--- src/rtl/serial_mag_comp.sv ---
// -----------------------------------------------------------------------------
// serial_mag_comp
//
// Bit-serial WIDTH-bit magnitude comparator. Two operands are captured on an
// accepted start pulse and scanned MSB-first, one bit per clock. The first
// differing bit decides the result. Once the scan ends, a one-cycle valid pulse
// marks lt/gt/eq as final. Results then hold until the next accepted start.
//
// Parameters
//   WIDTH   operand width in bits, 2..64
//   SIGNED  0 = unsigned compare, 1 = two's-complement compare
//
// Ports
//   clk     in   1      rising-edge clock
//   rst_n   in   1      synchronous reset, active low
//   start   in   1      request; only honoured while busy=0 (IDLE or DONE)
//   a       in   WIDTH  operand A, captured on an accepted start
//   b       in   WIDTH  operand B, captured on an accepted start
//   busy    out  1      compare in progress; start is ignored
//   valid   out  1      one-cycle pulse; lt/gt/eq are final
//   lt      out  1      A < B
//   gt      out  1      A > B
//   eq      out  1      A == B
//
// Build option
//   SERIAL_MAG_COMP_EARLY_EXIT_EN
//     Defined:   RUN ends on the edge that finds the first differing bit.
//                Latency = (MSB index - differing bit index) + 2 cycles.
//     Undefined: constant latency of WIDTH+1 cycles for every operand pair.
//   lt/gt/eq values are identical in both builds.
// -----------------------------------------------------------------------------
module serial_mag_comp #(
  parameter int WIDTH  = 8,
  parameter bit SIGNED = 1'b0
) (
  input  logic             clk,
  input  logic             rst_n,
  input  logic             start,
  input  logic [WIDTH-1:0] a,
  input  logic [WIDTH-1:0] b,
  output logic             busy,
  output logic             valid,
  output logic             lt,
  output logic             gt,
  output logic             eq
);

  localparam int CW = (WIDTH > 1) ? $clog2(WIDTH) : 1;
  localparam logic [CW-1:0] CNT_MAX  = CW'(WIDTH - 1);
  localparam logic [CW-1:0] CNT_ZERO = CW'(0);
  localparam logic [CW-1:0] CNT_ONE  = CW'(1);

  typedef enum logic [1:0] {
    S_IDLE = 2'd0,
    S_RUN  = 2'd1,
    S_DONE = 2'd2
  } state_e;

  state_e             state_q, state_d;
  logic [WIDTH-1:0]   a_sh_q, a_sh_d;
  logic [WIDTH-1:0]   b_sh_q, b_sh_d;
  logic [CW-1:0]      cnt_q, cnt_d;
  logic               found_q, found_d;
  logic               dec_gt_q, dec_gt_d;
  logic               busy_q, busy_d;
  logic               valid_q, valid_d;
  logic               lt_q, lt_d;
  logic               gt_q, gt_d;
  logic               eq_q, eq_d;

  logic               bit_a_s;
  logic               bit_b_s;
  logic               diff_s;
  logic               at_msb_s;
  logic               bit_gt_s;
  logic               hit_s;
  logic               last_s;
  logic               finish_s;
  logic               fin_found_s;
  logic               fin_gt_s;
  logic               accept_s;

  // Bit-slice evaluation of the current scan position.
  always_comb begin
    // The shift registers move left each RUN edge, so the bit at
    // position cnt_q of the captured operand always sits in the MSB slot.
    bit_a_s  = a_sh_q[WIDTH-1];
    bit_b_s  = b_sh_q[WIDTH-1];
    diff_s   = bit_a_s ^ bit_b_s;
    at_msb_s = (cnt_q == CNT_MAX);
    // A sign-bit difference means the operand with the 1 is negative,
    // so the sense flips in two's-complement mode.
    if (SIGNED && at_msb_s) begin
      bit_gt_s = bit_b_s;
    end else begin
      bit_gt_s = bit_a_s;
    end
    hit_s       = diff_s & ~found_q;
    last_s      = (cnt_q == CNT_ZERO);
    fin_found_s = found_q | diff_s;
    fin_gt_s    = found_q ? dec_gt_q : bit_gt_s;
`ifdef SERIAL_MAG_COMP_EARLY_EXIT_EN
    finish_s    = last_s | hit_s;
`else
    finish_s    = last_s;
`endif
    // busy is low in IDLE and DONE, so a start there is taken.
    accept_s    = start & (state_q != S_RUN);
  end

  // Next-state and next-output logic of the compare FSM.
  always_comb begin
    state_d  = state_q;
    a_sh_d   = a_sh_q;
    b_sh_d   = b_sh_q;
    cnt_d    = cnt_q;
    found_d  = found_q;
    dec_gt_d = dec_gt_q;
    busy_d   = busy_q;
    valid_d  = 1'b0;
    lt_d     = lt_q;
    gt_d     = gt_q;
    eq_d     = eq_q;

    case (state_q)
      S_IDLE, S_DONE: begin
        if (accept_s) begin
          state_d  = S_RUN;
          a_sh_d   = a;
          b_sh_d   = b;
          cnt_d    = CNT_MAX;
          found_d  = 1'b0;
          dec_gt_d = 1'b0;
          busy_d   = 1'b1;
          lt_d     = 1'b0;
          gt_d     = 1'b0;
          eq_d     = 1'b0;
        end else begin
          state_d  = S_IDLE;
          busy_d   = 1'b0;
        end
      end

      S_RUN: begin
        // Only the first difference is recorded; later bits are ignored.
        if (hit_s) begin
          found_d  = 1'b1;
          dec_gt_d = bit_gt_s;
        end else begin
          found_d  = found_q;
          dec_gt_d = dec_gt_q;
        end

        if (finish_s) begin
          state_d = S_DONE;
          busy_d  = 1'b0;
          valid_d = 1'b1;
          gt_d    = fin_found_s & fin_gt_s;
          lt_d    = fin_found_s & ~fin_gt_s;
          eq_d    = ~fin_found_s;
        end else begin
          state_d = S_RUN;
          a_sh_d  = {a_sh_q[WIDTH-2:0], 1'b0};
          b_sh_d  = {b_sh_q[WIDTH-2:0], 1'b0};
          // Guarded decrement: the counter never wraps below zero.
          if (cnt_q != CNT_ZERO) begin
            cnt_d = cnt_q - CNT_ONE;
          end else begin
            cnt_d = cnt_q;
          end
        end
      end

      default: begin
        state_d = S_IDLE;
        busy_d  = 1'b0;
        lt_d    = 1'b0;
        gt_d    = 1'b0;
        eq_d    = 1'b0;
      end
    endcase
  end

  // FSM state register.
  always_ff @(posedge clk) begin
    if (!rst_n) begin
      state_q <= S_IDLE;
    end else begin
      state_q <= state_d;
    end
  end

  // Operand shifters, bit counter, decision flags and registered outputs.
  always_ff @(posedge clk) begin
    if (!rst_n) begin
      a_sh_q   <= {WIDTH{1'b0}};
      b_sh_q   <= {WIDTH{1'b0}};
      cnt_q    <= CNT_ZERO;
      found_q  <= 1'b0;
      dec_gt_q <= 1'b0;
      busy_q   <= 1'b0;
      valid_q  <= 1'b0;
      lt_q     <= 1'b0;
      gt_q     <= 1'b0;
      eq_q     <= 1'b0;
    end else begin
      a_sh_q   <= a_sh_d;
      b_sh_q   <= b_sh_d;
      cnt_q    <= cnt_d;
      found_q  <= found_d;
      dec_gt_q <= dec_gt_d;
      busy_q   <= busy_d;
      valid_q  <= valid_d;
      lt_q     <= lt_d;
      gt_q     <= gt_d;
      eq_q     <= eq_d;
    end
  end

  assign busy  = busy_q;
  assign valid = valid_q;
  assign lt    = lt_q;
  assign gt    = gt_q;
  assign eq    = eq_q;

endmodule
--- config.mk ---
export PLATFORM = asap7
export DESIGN_NAME = serial_mag_comp
export DESIGN_NICKNAME = d
export VERILOG_FILES = /design/src/rtl/serial_mag_comp.sv
export SDC_FILE = /design/constraint.sdc
export NUM_CORES = 1
export LEC_CHECK = 0
export ABC_AREA = 1
export BUFFER_PORTS_ARGS = -buffer_cell BUFx2_ASAP7_75t_R
export CAP_MARGIN = 10
export CORE_AREA = 2.5 2.5 10.6 10.8
export CORNER = BC
export DETAILED_ROUTE_END_ITERATION = 10
export DIE_AREA = 0 0 13.1 13.3
export PLACE_DENSITY_LB_ADDON = 0.2
export SKIP_LAST_GASP = 1
export SLEW_MARGIN = 20
export SYNTH_ARGS = -nofsm -noshare
export SYNTH_HDL_FRONTEND = slang
export SYNTH_SLANG_ARGS = --single-unit
--- constraint.sdc ---
# times in ps, capacitances in fF
create_clock -name clk -period 180 [get_ports clk]
set_input_delay 18 -clock clk [delete_from_list [all_inputs] [get_ports clk]]
set_output_delay 18 -clock clk [all_outputs]
set_load 1 [all_outputs]
==> key figures <==
Cells and area
  – Most used cells in the layout excluding fill and tap cells: 53 x NAND2x1_ASAP7_75t_R, 28 x DFFHQNx1_ASAP7_75t_R, 28 x BUFx2_ASAP7_75t_R
  – Area growth from synthesis to layout: 13.3%
  – Final net count: 249
  – Number of antenna cells inserted: 0
  – Fraction of layout instances using a drive strength above 1: 29.7%
  – Commonest non-fill, non-tap cell in the layout: NAND2x1_ASAP7_75t_R
  – Utilization after layout: 43.1%

Clocking
  – Cts repair resizes: 0
  – Buffer levels on the longest clock path: 2
  – Hold_buf cts: 2
  – Clock tree from TritonCTS: done
  – Clock latency at the later pin of the worst-skew pair: between 30 and 40 ps
  – Number of setup buffers added after CTS: 0
  – Total clock sinks: 28
  – Clock Tree Root: BUFx2_ASAP7_75t_R
  – Clock H-tree levels: 1
  – Clock buffers created by TritonCTS: 3
  – Clock-pin slew of the registers on the worst-case setup and hold paths: roughly 36 ps

Floorplan
  – Std-Cell Rows: 30
  – Die area: approximately 170 sq um
  – Overall die width: approximately 13 microns
  – Floorplan Core Area: 65.2 sq um
  – Die Y: 13.3 microns
  – Number of placed I/O pins: 24
  – Effective utilization at floorplan: 38.1%

Synth
  – Post-synth design cell area: about 25 sq um
  – Number of unique standard cell types used by synthesis: 22
  – Flip-flop and latch count after synthesis: 28
  – Seq/Total Area, Yosys: about 33%
  – Net count after synthesis: 223
  – Post-Syn Instances: around 200
  – Yosys warns: 1
  – Mean area per synthesized cell: 0.122 sq um

Run
  – MaxCap Viol Count: 0

Drt
  – DRT Wirelength: 401 microns
  – Routed WL per cell: approximately 1.4 microns
  – DRC violation total after the first TritonRoute iteration: 9
  – Residual antenna-violating net count after detailed routing: 0
  – Number of vias after detailed routing: about 1.5k
  – Iteration count of the initial detailed-routing pass: 2
  – Residual DRC: 0
  – Via density: about 5.2

Worst setup path
  – Flop2flop setup slack: about 16 ps
  – Required time at the worst-slack endpoint: 210 ps
  – Critical path start-end classification: reg -> reg
  – CP max FO: 22
  – Startpoint class of the critical path: register
  – Kind of end point of the critical path: register
  – CP Data Arrival Time: around 190 ps
  – Depth of the worst register-to-register path: 5

Global route
  – Maximum number of pins on one net before global-route repair: 23
  – Vias in the first global route: about 1.5k
  – Total routing usage reported by global routing: 2.97%
  – Residual overflow from global routing: 0
  – First-pass GRT wire length: 672 microns

STA
  – Layout Skew: 4.57 ps
  – Final count of hold timing violations: 0
  – Fin Hold WS: 3.59 ps
  – Rel. slew slack: 74.7%
  – Setup TNS: 0 ps
  – Slew at the pin with the worst max-slew slack: slightly above 80 ps
  – Final setup violating endpoints: 0
  – Share of the cycle needed by the critical path after routing: 91.3%
  – Pins Over Slew Limit: 0
  – Post-layout min period: 164 ps
  – Max Clock Freq: 6.09 GHz
  – RSZ-0062 raised after global routing: false

Place
  – Routability cong.: 0.509
  – Number of port buffers: 23
  – Half-perimeter wire length after placement: 311 microns

Run status
  – Run status: complete, no violations

Min path
  – Path category of the worst min-delay check: in -> reg
  – WHS Path Cells: 4

Pwr
  – Leakage: 16.4 nW
  – Power density normalized to cell area: 22,100 nW/um^2
  – Highest ir drop seen on vdd: 4.51 mV
==> final timing paths <==
| kind | start | to |
|---|---|---|
| max | cnt_q[1] | b_sh_q[7] |
| min | b[0] | b_sh_q[0] |
| max reg2reg | cnt_q[1] | b_sh_q[7] |
| min reg2reg | busy | busy |
==> synth_stat cells <==
cell type | instances | area (sq um)
AND2x2_ASAP7_75t_R | 14 | 1.22
AND2x4_ASAP7_75t_R | 2 | 0.292
AND3x1_ASAP7_75t_R | 2 | 0.175
AO21x1_ASAP7_75t_R | 1 | 0.0875
AOI211x1_ASAP7_75t_R | 1 | 0.175
AOI21x1_ASAP7_75t_R | 10 | 1.17
BUFx12f_ASAP7_75t_R | 1 | 0.262
BUFx2_ASAP7_75t_R | 3 | 0.219
BUFx3_ASAP7_75t_R | 1 | 0.0875
BUFx4_ASAP7_75t_R | 1 | 0.102
BUFx6f_ASAP7_75t_R | 4 | 0.583
DFFHQNx1_ASAP7_75t_R | 28 | 8.16
INVx1_ASAP7_75t_R | 27 | 1.18
INVx3_ASAP7_75t_R | 1 | 0.0729
NAND2x1_ASAP7_75t_R | 53 | 4.64
NAND2x2_ASAP7_75t_R | 1 | 0.146
NAND3x1_ASAP7_75t_R | 1 | 0.160
NOR2x1_ASAP7_75t_R | 16 | 1.40
NOR2x2_ASAP7_75t_R | 12 | 1.75
OA21x2_ASAP7_75t_R | 2 | 0.204
OAI21x1_ASAP7_75t_R | 22 | 2.57
XNOR2x2_ASAP7_75t_R | 1 | 0.160
==> critical path: stages (launching register included) <==
cell	delay [ps]
DFFHQNx1_ASAP7_75t_R	56
NAND3x1_ASAP7_75t_R	24
AOI21x1_ASAP7_75t_R	13
BUFx6f_ASAP7_75t_R	21
AND2x2_ASAP7_75t_R	25
NOR2x2_ASAP7_75t_R	7
==> registers in the layout (all words and copies together), names as in the netlist, 2 cells and up <==
signal   cells
state_q      2
b_sh_q       8
cnt_q        3
a_sh_q       8
==> area by class of cell <==
type                            count  area (sq um)
Timing Repair Buffer               31          2.46
Tap cell                           60          1.75
Inverter                           28          1.25
Sequential cell                    28          8.16
Clock buffer                        4         0.335
Multi-Input combinational cell    138          14.1
Fill cell                         352          37.1
==> logic make-up (layout without fill, tap and decap cells) <==
| family | after synthesis | count (layout) | share of synthesized area (%) |
|---|---|---|---|
| AOI/OAI and AO/OA | 36 | 36 | 16.9 |
| buffers and inverters | 38 | 63 | 10.1 |
| DFF | 28 | 28 | 32.9 |
| xor gates and xnor gates | 1 | 1 | 0.646 |
| and+or+nand+nor | 101 | 101 | 39.4 |
==> power breakdown <==
group          internal (W)  switching [W]
clock             0.0000363      0.0000719
sequential         0.000271      0.0000183
combinational     0.0000910       0.000133
total              0.000398       0.000223
==> metrics by stage <==
| stage | instances | setup slack (ps) | cell area [sq um] | total power [W] |
|---|---|---|---|---|
| floorplan | 204 | 29.8 | 24.8 | 0.000502 |
| global placement | 283 | 22.6 | 27.6 | 0.000522 |
| detailed placement | 283 | 21.2 | 27.6 | 0.000523 |
| CTS | 289 | 18.0 | 28.1 | 0.000629 |
| global route | 289 | 7.91 | 28.1 | 0.000646 |
| finish | 289 | 15.7 | 28.1 | 0.000621 |
==> layer usage <==
| metal | wire length [microns] | up-vias | track usage (%) |
|---|---|---|---|
| M3 | 177 | 41 | 5.28 |
| M6 | 0 | 0 | 0 |
| M7 | 0 | - | 0 |
| M5 | 14 | 0 | 1.01 |
| M1 | - | 663 | - |
| M2 | 177 | 777 | 6.91 |
| M4 | 31 | 14 | 1.35 |
No activity file was read; power rests on OpenSTA's default activity.
